<file path="src/rtl/cdb_scheduler_pkg.sv">
// cdb_pkg: shared constants and helpers for the CDB scheduler
package cdb_pkg;
    localparam int SB_BRANCH = 0;
    localparam int SB_TAKEN  = 1;
    localparam logic [15:0] LAT_VEC_DEFAULT = {4'd7, 4'd4, 4'd1, 4'd1};

    function automatic int clog2(input int n);
        int r;
        for (r = 0; (1 << r) < n; r++) ;
        return r;
    endfunction

    // unit index width, kept at least one bit for a single-unit build
    function automatic int idx_w(input int n);
        return (n > 1) ? clog2(n) : 1;
    endfunction
endpackage

</file>
<file path="src/rtl/cdb_scheduler_if.sv">
// cdb_scheduler_if: unit request/result side and CDB broadcast side of the scheduler
interface cdb_scheduler_if import cdb_pkg::*; #(
    parameter int NUM_UNITS = 4,
    parameter int DATA_W    = 32,
    parameter int TAG_W     = 6,
    parameter int SB_W      = 2
);
    localparam int IDX_W = idx_w(NUM_UNITS);
    logic [NUM_UNITS-1:0]        unit_req;
    logic [NUM_UNITS-1:0]        unit_grant;
    logic [NUM_UNITS*DATA_W-1:0] unit_result;
    logic [NUM_UNITS*TAG_W-1:0]  unit_tag;
    logic [NUM_UNITS*SB_W-1:0]   unit_sb;
    logic                        cdb_valid;
    logic [DATA_W-1:0]           cdb_data;
    logic [TAG_W-1:0]            cdb_tag;
    logic [SB_W-1:0]             cdb_sb;
    logic [IDX_W-1:0]            cdb_unit;

    modport master (
        output unit_req, unit_result, unit_tag, unit_sb,
        input  unit_grant, cdb_valid, cdb_data, cdb_tag, cdb_sb, cdb_unit
    );
    modport slave (
        input  unit_req, unit_result, unit_tag, unit_sb,
        output unit_grant, cdb_valid, cdb_data, cdb_tag, cdb_sb, cdb_unit
    );
endinterface

</file>
<file path="src/rtl/cdb_scheduler_rr_pick.sv">
// rr_pick: picks the first set request at or after ptr, wrapping around
module rr_pick #(
    parameter int N     = 4,
    parameter int IDX_W = 2
) (
    input  logic [N-1:0]     req_i,
    input  logic [IDX_W-1:0] ptr_i,
    output logic [N-1:0]     gnt_o,
    output logic [IDX_W-1:0] idx_o,
    output logic             multi_o
);
    // lowest request overall, overridden by the lowest one at or after ptr when present
    always_comb begin
        idx_o = '0;
        for (int j = N - 1; j >= 0; j--)
            if (req_i[j]) idx_o = IDX_W'(j);
        for (int j = N - 1; j >= 0; j--)
            if (req_i[j] && IDX_W'(j) >= ptr_i) idx_o = IDX_W'(j);
    end

    assign gnt_o   = (|req_i) ? (N'(1) << idx_o) : '0;
    assign multi_o = |(req_i & (req_i - N'(1)));
endmodule

</file>
<file path="src/rtl/cdb_scheduler.sv">
// cdb_scheduler: reserves CDB slots for fixed-latency units and broadcasts their results
module cdb_scheduler import cdb_pkg::*; #(
    parameter int NUM_UNITS = 4,
    parameter int DATA_W    = 32,
    parameter int TAG_W     = 6,
    parameter int SB_W      = 2,
    parameter int MAX_LAT   = 8,
    parameter int LAT_W     = 4,
    parameter logic [NUM_UNITS*LAT_W-1:0] LAT_VEC = LAT_VEC_DEFAULT
) (
    input logic          clk,
    input logic          reset,
    input logic          flush,
    cdb_scheduler_if.slave bus
);
    localparam int IDX_W = idx_w(NUM_UNITS);

    function automatic int lat_of(input int i);
        return int'(LAT_VEC[i*LAT_W +: LAT_W]);
    endfunction

    // a unit leads its latency class when no lower-indexed unit shares its latency
    function automatic bit leader(input int u);
        for (int j = 0; j < u; j++)
            if (lat_of(j) == lat_of(u)) return 1'b0;
        return 1'b1;
    endfunction

    function automatic logic [NUM_UNITS-1:0] cls_mask(input int l);
        logic [NUM_UNITS-1:0] m;
        m = '0;
        for (int j = 0; j < NUM_UNITS; j++) m[j] = (lat_of(j) == l);
        return m;
    endfunction

    logic [MAX_LAT:0]                        res_q, res_d;
    logic [MAX_LAT:0][IDX_W-1:0]             own_q, own_d;
    logic [IDX_W-1:0]                        rr_q, rr_d;
    logic [NUM_UNITS-1:0]                    elig, grant, cls_multi;
    logic [NUM_UNITS-1:0][NUM_UNITS-1:0]     cls_gnt;
    logic [NUM_UNITS-1:0][IDX_W-1:0]         cls_idx;
    int                                      best;

    for (genvar g = 0; g < NUM_UNITS; g++) begin : g_unit
        localparam int L = lat_of(g);
        localparam logic [NUM_UNITS-1:0] CLS = cls_mask(L);
        assign elig[g] = bus.unit_req[g] & ~res_q[L] & reset & ~flush;
        if (leader(g)) begin : g_pick
            rr_pick #(.N(NUM_UNITS), .IDX_W(IDX_W)) u_pick (
                .req_i   (elig & CLS),
                .ptr_i   (rr_q),
                .gnt_o   (cls_gnt[g]),
                .idx_o   (cls_idx[g]),
                .multi_o (cls_multi[g])
            );
        end else begin : g_follow
            assign cls_gnt[g]   = '0;
            assign cls_idx[g]   = '0;
            assign cls_multi[g] = 1'b0;
        end
    end

    // merge the per-class winners into the unit grant vector
    always_comb begin
        grant = '0;
        for (int u = 0; u < NUM_UNITS; u++) grant |= cls_gnt[u];
    end

    // shift reservations toward slot 0, insert new grants, advance rr from the lowest contended class
    always_comb begin
        res_d = '0;
        own_d = '0;
        rr_d  = rr_q;
        best  = MAX_LAT + 1;
        for (int k = 0; k < MAX_LAT; k++) begin
            res_d[k] = res_q[k+1];
            own_d[k] = own_q[k+1];
            for (int i = 0; i < NUM_UNITS; i++)
                if (grant[i] && lat_of(i) == k + 1) begin
                    res_d[k] = 1'b1;
                    own_d[k] = IDX_W'(i);
                end
        end
        for (int u = 0; u < NUM_UNITS; u++)
            if (cls_multi[u] && lat_of(u) < best) begin
                best = lat_of(u);
                rr_d = (cls_idx[u] == IDX_W'(NUM_UNITS - 1)) ? '0 : cls_idx[u] + IDX_W'(1);
            end
        if (flush) res_d = '0;
    end

    // reservation, ownership and round-robin state
    always_ff @(posedge clk or negedge reset) begin
        if (!reset) begin
            res_q <= '0;
            own_q <= '0;
            rr_q  <= '0;
        end else begin
            res_q <= res_d;
            own_q <= own_d;
            rr_q  <= rr_d;
        end
    end

    assign bus.unit_grant = grant;
    assign bus.cdb_valid  = res_q[0];
    assign bus.cdb_unit   = res_q[0] ? own_q[0] : '0;
    assign bus.cdb_data   = res_q[0] ? bus.unit_result[own_q[0]*DATA_W +: DATA_W] : '0;
    assign bus.cdb_tag    = res_q[0] ? bus.unit_tag[own_q[0]*TAG_W +: TAG_W] : '0;
    assign bus.cdb_sb     = res_q[0] ? bus.unit_sb[own_q[0]*SB_W +: SB_W] : '0;
endmodule

</file>
<file path="src/flat_wrapper.sv">
// flat-port wrapper written by rule: the top's interface ports become plain ports
module cdb_scheduler_flat import cdb_pkg::*;
#(
    parameter int NUM_UNITS = 4,
    parameter int DATA_W    = 32,
    parameter int TAG_W     = 6,
    parameter int SB_W      = 2,
    parameter int MAX_LAT   = 8,
    parameter int LAT_W     = 4,
    parameter logic [NUM_UNITS*LAT_W-1:0] LAT_VEC = LAT_VEC_DEFAULT
)
  (clk, reset, flush, bus_unit_req, bus_unit_result, bus_unit_tag, bus_unit_sb, bus_unit_grant, bus_cdb_valid, bus_cdb_data, bus_cdb_tag, bus_cdb_sb, bus_cdb_unit);
  cdb_scheduler_if #(.NUM_UNITS(NUM_UNITS), .DATA_W(DATA_W), .TAG_W(TAG_W), .SB_W(SB_W)) bus_i ();
  input logic clk;
  input logic reset;
  input logic flush;
  input wire logic [$bits(bus_i.unit_req)-1:0] bus_unit_req;
  input wire logic [$bits(bus_i.unit_result)-1:0] bus_unit_result;
  input wire logic [$bits(bus_i.unit_tag)-1:0] bus_unit_tag;
  input wire logic [$bits(bus_i.unit_sb)-1:0] bus_unit_sb;
  output wire logic [$bits(bus_i.unit_grant)-1:0] bus_unit_grant;
  output wire logic [$bits(bus_i.cdb_valid)-1:0] bus_cdb_valid;
  output wire logic [$bits(bus_i.cdb_data)-1:0] bus_cdb_data;
  output wire logic [$bits(bus_i.cdb_tag)-1:0] bus_cdb_tag;
  output wire logic [$bits(bus_i.cdb_sb)-1:0] bus_cdb_sb;
  output wire logic [$bits(bus_i.cdb_unit)-1:0] bus_cdb_unit;
  assign bus_i.unit_req = bus_unit_req;
  assign bus_i.unit_result = bus_unit_result;
  assign bus_i.unit_tag = bus_unit_tag;
  assign bus_i.unit_sb = bus_unit_sb;
  assign bus_unit_grant = bus_i.unit_grant;
  assign bus_cdb_valid = bus_i.cdb_valid;
  assign bus_cdb_data = bus_i.cdb_data;
  assign bus_cdb_tag = bus_i.cdb_tag;
  assign bus_cdb_sb = bus_i.cdb_sb;
  assign bus_cdb_unit = bus_i.cdb_unit;
  cdb_scheduler #(.NUM_UNITS(NUM_UNITS), .DATA_W(DATA_W), .TAG_W(TAG_W), .SB_W(SB_W), .MAX_LAT(MAX_LAT), .LAT_W(LAT_W), .LAT_VEC(LAT_VEC)) u_core (.clk(clk), .reset(reset), .flush(flush), .bus(bus_i));
endmodule
</file>
<file path="config.mk">
export PLATFORM = asap7
export DESIGN_NAME = cdb_scheduler_flat
export DESIGN_NICKNAME = d
export VERILOG_FILES = /design/src/rtl/cdb_scheduler_pkg.sv /design/src/rtl/cdb_scheduler_if.sv /design/src/rtl/cdb_scheduler_rr_pick.sv /design/src/rtl/cdb_scheduler.sv /design/src/flat_wrapper.sv
export SDC_FILE = /design/constraint.sdc
export NUM_CORES = 1
export LEC_CHECK = 0
export ABC_AREA = 1
export BUFFER_PORTS_ARGS = -buffer_cell BUFx2_ASAP7_75t_R
export CAP_MARGIN = 0
export CORE_MARGIN = 2
export CORE_UTILIZATION = 46
export CORNER = WC
export CTS_CLUSTER_DIAMETER = 10
export DETAILED_ROUTE_END_ITERATION = 12
export GPL_ROUTABILITY_DRIVEN = 0
export PLACE_DENSITY_LB_ADDON = 0.25
export RECOVER_POWER = 25
export SLEW_MARGIN = 20
export SYNTH_ARGS = -nofsm -noshare
export SYNTH_HDL_FRONTEND = slang
export SYNTH_SLANG_ARGS = --single-unit
</file>
<file path="constraint.sdc">
# times in ps, capacitances in fF
create_clock -name clk -period 310 [get_ports clk]
set_input_delay 15.5 -clock clk [delete_from_list [all_inputs] [get_ports clk]]
set_output_delay 15.5 -clock clk [all_outputs]
set_load 2 [all_outputs]
</file>
Word level (Yosys, flattened, before mapping)

Cells that the tools add are included.

Word-level logic and storage cells: 92
Output and inout bits: 47
Register bits after elaboration: 23

Reductions and logical operators: 10
Mux-type cells: 31
Shifts and indexed selects: 6
Add/subtract/negate cells: 6
Multiply operators: 1
Magnitude comparators: 5
Bitwise gates (word level): 21
Equal/unequal tests: 3

Operators by type and width:

| kind                  | number |
|---|---|
| $shiftx A128 B8 Y32   | 1 |
| $mux W32              | 2 |
| $mux W2               | 18 |
| $lt A4 B32 Y1 const A | 1 |
| $shiftx A24 B6 Y6     | 1 |
| $mux W4               | 4 |
| $and A1 B1 Y1         | 12 |
| $reduce_or A4 Y1      | 3 |
| $shl A1 B2 Y4 const A | 3 |
| $or A4 B4 Y4          | 2 |
| $shiftx A8 B4 Y2      | 1 |
| $mux W7               | 1 |
| $add A2 B1 Y2 const B | 3 |
| $eq A2 B2 Y1 const B  | 3 |
| $mux W6               | 1 |
| $logic_and A1 B1 Y1   | 5 |
| $mux W1               | 5 |
| $and A2 B4 Y4         | 1 |
| $and A3 B4 Y4         | 1 |
| $and A4 B4 Y4         | 1 |
| $ge A1 B2 Y1 const A  | 2 |
| $lt A3 B4 Y1 const A  | 1 |
| $mul A2 B2 Y4 const B | 1 |
| $sub A3 B1 Y4 const B | 1 |
| other kinds (7)       | 9 |

Longest topological paths before layout

Gate-level depths: netlist (run 1).

Word-level depth: 15
Gate-level depth with buffers: 7
Mapped depth without buffers: 5

Modules after synthesis

From an unflattened synthesis (run 1), not the netlist that was laid out.

Cells, all modules: 477
Area total of the unflattened synthesis: 51.628 um2

By module, submodules not included:

| module        | times used | seq. area each (um2) | cells each | area an instance (um2) |
|---|---|---|---|---|
| cdb_scheduler | 1          | 7.582                | 363        | 40.693 |
| rr_pick       | 3          | 0.000                | 38         | 3.645 |

Least setup slack after synthesis (run 1)

No wires, ideal clock.

Kind: reg-to-output
Start point: reg u_core.own_q[0] in the netlist's numbering
End point: out bus_cdb_data[14]
Path buffers: 2
Path slack: 24.9 ps
Arrival time: 269.6 ps
Cell stages (with the launch flop): 6
Cells stage by stage: DFFASRHQNx1 -> BUFx12f -> BUFx12f -> OR2x2 -> NAND3x1 -> OAI21x1

Longest elaborated chain between the ends: 2

Ends and longest elaborated chain:

| element                | line                 | source |
|---|---|---|
| start, declared        | cdb_scheduler.sv:37  | `logic [MAX_LAT:0][IDX_W-1:0] own_q, own_d;` |
| start signal, assigned | cdb_scheduler.sv:100 | `own_q <= own_d;` |
| $shiftx A128 B8 Y32    | cdb_scheduler.sv:108 | `assign bus.cdb_data = res_q[0] ? bus.unit_result[own_q[0]*DATA_W +: DATA_W] : '0;` |
| $mux W32               | cdb_scheduler.sv:108 |  |
| end, declared          | flat_wrapper.sv:23   | `output wire logic [$bits(bus_i.cdb_data)-1:0] bus_cdb_data;` |

Every way passes these cells.

Worst setup path after layout (run 1)

Start point: reg u_core.own_q[0] in the netlist's numbering
End point: out bus_cdb_data[8]

Same word-level chain as after synthesis.

==> results of run 1 <==
[metal layers]
metal / up-vias / global-route usage [%] / wire [um]
M7: - / 0 / 0
M6: 0 / 0 / 0
M5: 0 / 7.321 / 211
M4: 153 / 3.506 / 155
M3: 329 / 15.57 / 619
M2: 2065 / 16.69 / 442
M1: 1689 / - / -
[cells by family after synthesis]
group	count (synthesis)	synth area share, %
buffers and inverters	110	18.20
AND/OR/NAND/NOR	104	27.94
AO/OA/AOI/OAI	149	37.39
flip-flops	19	16.37
other	1	0.09944
[sequential cells by signal, indices dropped and copies added, names as in the netlist]
signal / count
u_core.own_q: 5
u_core.res_q: 7
u_core.own_d: 5
u_core.rr_q: 2
[per-stage QoR]
stage | instances | TNS (ps) | cell area (um2) | hold slack [ps] | total power, W
finish | 706 | -3712 | 66.37 | 0.5986 | 0.0002250
global route | 706 | -4432 | 66.37 | 0.02919 | 0.0002351
CTS | 699 | -3687 | 64.66 | 0.8087 | 0.0002214
detailed placement | 681 | -137.1 | 61.31 | 22.45 | 0.0001760
global placement | 681 | -51.21 | 61.31 | 22.15 | 0.0001739
floorplan | 401 | 0 | 44.78 | -12.75 | 0.0001356
[critical path, stage by stage (launching register included)]
cell,delay (ps)
DFFASRHQNx1,115
BUFx6f,50
BUFx4,55
NAND2x1,27
NAND3x1,21
OAI21x1,15
BUFx3,33
[timing repair]
| action | CTS | global route |
|---|---|---|
| gates resized for setup | 59 | 26 |
| endpoints found under the hold margin | 15 | 4 |
| setup endpoints to repair | 44 | 47 |
| setup buffers | 5 | 5 |
| hold buffers | 7 | 1 |
| pin swaps | 5 | 8 |
| gates cloned | 2 | 2 |
[final cells by class]
type	count	share of cell area, %
multi-input combinational	253	44.31
timing repair buffer	264	34.45
sequential	19	10.85
inverter	77	5.426
tap	70	3.076
tie	19	1.252
clock buffer	4	0.6371
[worst paths after layout]
kind                                 start         endpoint  slack, ps  depth (start not counted)
max                        u_core.own_q[0]  bus_cdb_data[8]        -92                          6
min                                  flush  u_core.res_q[0]        0.6                          3
max reg2reg                u_core.res_q[1]  u_core.own_q[0]         -8                          6
min reg2reg                u_core.own_d[2]  u_core.own_q[2]         63                          1
max in group asynchronous            reset  u_core.res_q[2]        229                          4
min in group asynchronous            reset  u_core.res_q[5]         23                          4
[synth_stat cells (2+ instances only)]
cell          n
AND3x1        3
AO21x1       22
AOI21x1      42
BUFx12f       6
BUFx2        11
BUFx3         3
BUFx4f        2
BUFx6f       11
DFFASRHQNx1  19
INVx1        74
NAND2x1      25
NAND2x2       2
NAND3x1      13
NAND3x2       9
NOR2x1       29
OA21x2       20
OAI21x1      65
OR2x2        18
OR2x6         2
[where the power goes]
part	internal [W]	switching [W]	total [W]
Combinational	0.0000733	0.0000723	0.000146
Clock	0.0000184	0.0000175	0.0000359
Sequential	0.0000408	0.00000171	0.0000426
Total	0.000133	0.0000915	0.000225
==> run_results.csv, run 1 <==
group,metric,value,unit
run_status,outcome,"finished, violations left",
run_status,violations,"negative setup slack",
cts,root_buffer,"BUFx2",
cts,cts_buffers,3,
yosys,yosysWarnings,1,
grt,grt_pass1_wl,2168,um
detailed_routing,vias,4236,
cells_and_area,drive_gt1_share,51.42,%
timing,min_period,401.9,ps
critical_path,critPathLaunchType,"register",
floorplanning,rows,35,
floorplanning,initial_core_util,47.89,%
pwr,powerDensity,3390,nW/um2
grt,grt_pass1_vias,4193,
timing,setup_ws,-91.85,ps
timing,hold_violations,0,
cells_and_area,regArea,7.203,um2
cells_and_area,layout.nets,804,
timing,max_clock_freq,2488,MHz
cells_and_area,post-route-util,72.25,%
flow_run,drv_cap,0,
cts,cts_tree,"built",
floorplanning,die_area,189.8,um2
place,pre_cts_slack,-11.88,ps
grt,grt_max_degree,24,
yosys,synth_area_per_cell,0.1149,um2
floorplanning,die_w,13.78,um
timing,rsz0062_at_grt,"yes",
place,dp_hpwl,1233,um
timing,tightest_slew,135.5,ps
cts,clk_pin_slew,51,ps
detailed_routing,drt_wl_total,1428,um
cells_and_area,diodes,0,
yosys,netlist-cell-type-count,26,
pwr,vdd_ir_drop_max,1975,uV
yosys,ys_seq_area_share,16.37,%
yosys,synthesis.area,43.99,um2
grt,grtUsageTotal,8.688,%
detailed_routing,vias_per_cell,6.000,
grt,overflow,0,
floorplanning,fp.coreArea,91.85,um2
timing,min_period_over_period,129.6,%
critical_path,crit_fanout,6,
timing,setup_viol,46,
timing,slew_headroom,57.66,%
cells_and_area,final_cell_mix,"BUFx2 (196), INVx1 (73), OAI21x1 (65), BUFx3 (43), AOI21x1 (42)",
place,port_buffers,213,
cts,cts_sinks,19,
yosys,synth_ff_type,"DFFASRHQNx1",
detailed_routing,wl_per_cell,2.023,um
detailed_routing,ant_nets,0,
cts,h-tree-depth,1,
yosys,synth_area_leader_cell,"OAI21x1",
yosys,postSynth.asyncResetShare,100.0,%
detailed_routing,drt_iter0_markers,64,
cells_and_area,multiInputGateArea,29.41,um2
detailed_routing,drc_errors,0,
yosys,synthTopCellsByArea,"OAI21x1 (17%), DFFASRHQNx1 (16%), AOI21x1 (11%)",
critical_path,cp.arrival,386,ps
yosys,synth-seq-cells,19,
yosys,synth_cells,383,
cells_and_area,nFillCells,526,
pwr,p_leak,909.2,nW
critical_path,worst_setup_path_end_kind,"output pin",
critical_path,path_class,"reg2out",
cells_and_area,syn2layout_area_growth,50.88,%
cts,insertion_delay,68,ps
cells_and_area,final_common_cell,"BUFx2",
floorplanning,die_h,13.78,um
critical_path,required,295,ps
cts,clockBufferDepth,2,
timing,finClkSkew,5.703,ps
timing,final-max-slew-violation-count,0,
detailed_routing,first_pass_iters,4,
yosys,yosysTopAreaCellShare,17.24,%
worst_hold_path,hold_class,"in2reg",
floorplanning,boundaryPins,214,
No activity file was read; power rests on OpenSTA's default activity.
==> inputs of run 2 (changes only) <==
- CORE_UTILIZATION: 46 -> 47
- CTS_BUF_LIST: unset -> BUFx2_ASAP7_75t_R
==> run 2 against run 1 <==
  * The run still ends with negative setup slack unresolved
  * Via count is 1.9% higher
  * First-iteration DRC count grew 20%
  * Cell count unchanged
  * Clock skew is 0.61 ps higher
  * Die area decreased by 1.5%
  * Critical path depth unchanged
  * Critical path type unchanged
==> run_results.csv, run 2 (synthesized netlist as in run 1, its figures left out) <==
group,metric,value,unit
cts,root_buffer,"BUFx2",
timing,setup_viol,44,
cells_and_area,multiInputGateArea,29.17,um2
floorplanning,rows,35,
place,dp_hpwl,1226,um
detailed_routing,dr_wl_m4,190,um
detailed_routing,drt_wl_total,1444,um
cells_and_area,final_common_cell,"BUFx2",
cts,cts_tree,"built",
cells_and_area,nFillCells,495,
detailed_routing,vias_per_cell,6.113,
cts,insertion_delay,68,ps
timing,setup_ws,-92.62,ps
flow_run,drv_cap,0,
timing,min_period_over_period,129.9,%
place,port_buffers,213,
pwr,vdd_ir_drop_max,1407,uV
cells_and_area,drive_gt1_share,51.73,%
detailed_routing,vias,4316,
timing,finClkSkew,6.317,ps
worst_hold_path,hold_depth,5,
cts,h-tree-depth,1,
timing,setup_tns,-3377,ps
grt,grt_pass1_wl,2101,um
detailed_routing,drt_iter0_markers,77,
critical_path,reg2reg_depth,6,
detailed_routing,ant_nets,0,
critical_path,cp_num_buf_inv,3,
timing,max_clock_freq,2484,MHz
detailed_routing,wl_per_cell,2.045,um
cts,clk_pin_slew,53,ps
floorplanning,die_area,187.0,um2
timing,rsz0062_at_grt,"yes",
critical_path,crit_path_cell_trace,"BUFx6f, BUFx6f, OR2x2, NAND3x2, OAI21x1, BUFx2",
critical_path,slowest_stage,"DFFASRHQNx1",
cts,clockBufferDepth,2,
critical_path,critPathLaunchType,"register",
cells_and_area,final_cell_mix,"BUFx2 (201), INVx1 (73), OAI21x1 (65), AOI21x1 (42), BUFx3 (35)",
timing,hold_violations,0,
worst_hold_path,hold_class,"in2reg",
pwr,powerDensity,3257,nW/um2
detailed_routing,route.m3.wl,585,um
critical_path,path_common_cell,"BUFx6f",
cells_and_area,largest_reg_flops,7,
critical_path,cp_top_family,"buffers and inverters",
timing,min_period,402.6,ps
cts,cts_sinks,19,
detailed_routing,wl_m2,458,um
cts,cts_buffers,3,
grt,overflow,0,
cells_and_area,diodes,0,
floorplanning,die_h,13.67,um
critical_path,required,295,ps
cells_and_area,syn2layout_area_growth,51.54,%
timing,slew_headroom,62.46,%
floorplanning,die_w,13.67,um
cells_and_area,regArea,7.203,um2
run_status,outcome,"finished, violations left",
grt,grt_pass1_vias,4159,
detailed_routing,first_pass_iters,4,
floorplanning,boundaryPins,214,
critical_path,worst-path-stages,6,
detailed_routing,drc_errors,0,
critical_path,path_class,"reg2out",
run_status,violations,"negative setup slack",
critical_path,cp.arrival,387,ps
critical_path,slowest_delay,110,ps
pwr,p_leak,920.6,nW
floorplanning,fp.coreArea,90.83,um2
timing,final-max-slew-violation-count,0,
place,pre_cts_slack,-10.45,ps
critical_path,worst_setup_path_end_kind,"output pin",
cells_and_area,max_flop_register,"u_core.res_q",
grt,grtUsageTotal,8.762,%
timing,tightest_slew,120.1,ps
grt,grt_max_degree,22,
floorplanning,initial_core_util,48.43,%
cells_and_area,layout.nets,804,
critical_path,crit_fanout,9,
cells_and_area,post-route-util,73.39,%
## run 2: changes by cell type in the layout (fill, tap and decap cells not counted), sizes merged
cell  before  now
BUF      268  267
INV       77   78
## run 2: area by class of cell
type	count	area share, %
tie cells	19	1.247
clock inverters	1	0.08749
clock buffers	3	0.3281
flip-flops and latches	19	10.80
well taps	70	3.062
repair buffers	264	35.30
multi-input cells	253	43.77
inverters	77	5.402
## run 2: path summary, 6_finish.rpt
check                                  endpoint  slack, ps             from
worst max-delay path             bus_cdb_tag[4]        -93  u_core.own_q[0]
worst min-delay path             u_core.rr_q[1]         17  bus_unit_req[0]
worst max register to register  u_core.own_q[0]          5  u_core.res_q[1]
worst min register to register  u_core.own_q[3]         64  u_core.own_d[3]
max in group asynchronous       u_core.own_q[3]        244            reset
min in group asynchronous        u_core.rr_q[1]         20            reset
## run 2: timing repair
item | CTS | global route
cloned | 3 | 1
setup buffers | 8 | 3
pin swaps | 6 | 12
endpoints found under the hold margin | 8 | 0
hold buffers | 10 | 0
gates resized for setup | 55 | 38
endpoints found under the setup margin | 44 | 45
## run 2: where the power goes
| group | internal [W] | leakage (nW) | switching (W) | total [W] |
|---|---|---|---|---|
| combinational | 0.0000742 | 879 | 0.0000733 | 0.000148 |
| clock | 0.00000850 | 3.54 | 0.0000178 | 0.0000263 |
| sequential | 0.0000408 | 37.9 | 0.00000150 | 0.0000424 |
## run 2: layer usage
metal | vias to the layer above | share of wire (%) | track usage [%]
M7 | - | 0 | 0
M6 | 0 | 0 | 0
M5 | 0 | 14 | 6.489
M4 | 126 | 13 | 3.511
M3 | 337 | 41 | 15.82
M2 | 2164 | 32 | 17.63
M1 | 1689 | - | -
## run 2: per-stage QoR
step / hold slack [ps] / power, W / instances / area (um2)
final: 16.72 / 0.0002171 / 706 / 66.66
after global routing: 15.92 / 0.0002262 / 706 / 66.66
after CTS: 15.48 / 0.0002110 / 703 / 64.88
after detailed placement: 17.77 / 0.0001751 / 678 / 61.03
after global placement: 17.50 / 0.0001730 / 678 / 61.03
after floorplan: -12.75 / 0.0001356 / 401 / 44.78
## run 2: worst register-to-register path: stages (launching register included)
cell	delay [ps]
DFFASRHQNx1	119
AND2x2	51
NAND2x2	20
NAND2x2	22
BUFx6f	32
BUFx6f	24
OAI21x1	9
==> inputs of run 3 (changes only) <==
- SKIP_CTS_REPAIR_TIMING: unset -> 1
==> run 3 against run 2 <==
  * The flow still finishes with violations (negative setup slack)
  * Combinational power hardly changed
  * Global-route usage fell by 0.36 points
  * Sequential power about the same
  * Critical path depth is the same
  * Sequential share of layout area grew 0.13 points
  * Register-to-register slack improved by 3 ps
  * Critical path type unchanged
==> run_results.csv, run 3 (synthesized netlist as in run 1, its figures left out) <==
group,metric,value,unit
run_status,outcome,"finished, violations left",
run_status,violations,"negative setup slack",
detailed_routing,wl_per_cell,2.013,um
floorplanning,die_w,13.67,um
critical_path,crit_fanout,10,
place,pre_cts_slack,-10.45,ps
grt,overflow,0,
timing,final-max-slew-violation-count,0,
timing,rsz0062_at_grt,"yes",
cts,root_buffer,"BUFx2",
timing,min_period,403.4,ps
floorplanning,fp.coreArea,90.83,um2
detailed_routing,wl_m2,453,um
cells_and_area,layout.nets,799,
timing,finClkSkew,6.295,ps
grt,grtUsageTotal,8.398,%
pwr,internal_power,0.0001214,W
cells_and_area,final_common_cell,"BUFx2",
detailed_routing,route.m3.wl,564,um
cells_and_area,regArea,7.203,um2
cts,cts_sinks,19,
detailed_routing,first_pass_iters,3,
timing,max_clock_freq,2479,MHz
timing,setup_tns,-3285,ps
pwr,clkPwrFrac,12.1,%
cts,cts_tree,"built",
critical_path,cp.arrival,388,ps
pwr,comb_power_share,68.1,%
critical_path,critPathLaunchType,"register",
timing,setup_ws,-93.43,ps
detailed_routing,drc_errors,0,
flow_run,drv_cap,0,
floorplanning,die_h,13.67,um
cts,clk_pin_slew,52,ps
grt,grt_pass1_vias,3992,
place,port_buffers,213,
cells_and_area,max_flop_register,"u_core.res_q",
detailed_routing,vias,4226,
cells_and_area,drive_gt1_share,51.35,%
grt,grt_max_degree,32,
critical_path,slowest_delay,109,ps
floorplanning,initial_core_util,48.43,%
timing,min_period_over_period,130.1,%
cells_and_area,largest_reg_flops,7,
pwr,powerDensity,3244,nW/um2
place,dp_hpwl,1226,um
pwr,switchingPower,0.00009133,W
worst_hold_path,hold_class,"in2reg",
detailed_routing,dr_wl_m4,182,um
cells_and_area,final_cell_mix,"BUFx2 (205), INVx1 (73), OAI21x1 (65), AOI21x1 (42), BUFx3 (31)",
critical_path,path_class,"reg2out",
floorplanning,boundaryPins,214,
floorplanning,rows,35,
floorplanning,die_area,187.0,um2
detailed_routing,vias_per_cell,6.029,
cells_and_area,multiInputGateArea,29.17,um2
cts,insertion_delay,67,ps
critical_path,path_common_cell,"BUFx6f",
pwr,p_seq_share,19.8,%
critical_path,worst_setup_path_end_kind,"output pin",
cells_and_area,nFillCells,507,
timing,hold_slack,17.83,ps
timing,tightest_slew,118.5,ps
pwr,netSwitchingFraction,42.74,%
detailed_routing,drt_iter0_markers,77,
timing,setup_viol,44,
critical_path,slowest_stage,"DFFASRHQNx1",
pwr,p_leak,901.9,nW
cts,cts_buffers,3,
cells_and_area,syn2layout_area_growth,49.72,%
timing,hold_violations,0,
grt,grt_pass1_wl,2014,um
detailed_routing,ant_nets,0,
timing,slew_headroom,62.98,%
pwr,vdd_ir_drop_max,1439,uV
cells_and_area,diodes,0,
critical_path,crit_path_cell_trace,"BUFx6f, BUFx6f, OR2x2, NAND3x1, OAI21x1, BUFx2",
cts,h-tree-depth,1,
critical_path,required,295,ps
detailed_routing,drt_wl_total,1411,um
cts,clockBufferDepth,2,
[run 3: cell types whose count changed in the layout (fill, tap and decap cells not counted), sizes merged]
cell | before | now
BUF | 267 | 262
[run 3: cell type report]
type / count / area share (%)
clock buffers: 3 / 0.3321
multi-input cells: 253 / 44.30
flip-flops and latches: 19 / 10.94
well taps: 70 / 3.099
tie cells: 19 / 1.262
repair buffers: 259 / 34.54
clock inverters: 1 / 0.08855
inverters: 77 / 5.446
[run 3: final timing paths]
path | start | end | slack, ps | cells past startpoint
max | u_core.own_q[0] | bus_cdb_tag[2] | -93 | 6
min | bus_unit_req[0] | u_core.rr_q[1] | 18 | 5
max reg2reg | u_core.res_q[1] | u_core.res_q[0] | 8 | 6
min reg2reg | u_core.own_d[3] | u_core.own_q[3] | 64 | 1
max in group asynchronous | reset | u_core.res_q[2] | 243 | 3
min in group asynchronous | reset | u_core.res_q[6] | 21 | 3
[run 3: routing by layer]
layer	GRT usage, %	vias to the layer above
M1	-	1679
M2	17.21	2083
M3	14.38	328
M4	3.705	134
M5	6.577	2
M6	0	0
M7	0	-
[run 3: stage by stage]
stage	util, %	power, W	std cells	area (um2)
6_report	72.50	0.0002137	701	65.86
5_1_grt	72.50	0.0002233	701	65.86
4_1_cts	67.50	0.0002002	682	61.31
3_5_place_dp	67.19	0.0001751	678	61.03
3_3_place_gp	67.19	0.0001730	678	61.03
2_1_floorplan	-	0.0001356	401	44.78
[run 3: power by group through the flow]
stage                     Sequential (W)  Clock (W)  Combinational [W]
after detailed placement       0.0000436          0           0.000131
after CTS                      0.0000424  0.0000260           0.000132
after global placement         0.0000436          0           0.000129
after floorplan                0.0000437          0          0.0000919
after global routing           0.0000425  0.0000280           0.000153
final                          0.0000424  0.0000259           0.000145
[run 3: worst max-delay path: cells and delay by family, from the launching register on]
family | cells | cell delay (ps)
buffers and inverters | 3 | 124
DFF | 1 | 109
AOI/OAI and AO/OA | 1 | 20
and+or+nand+nor | 2 | 64
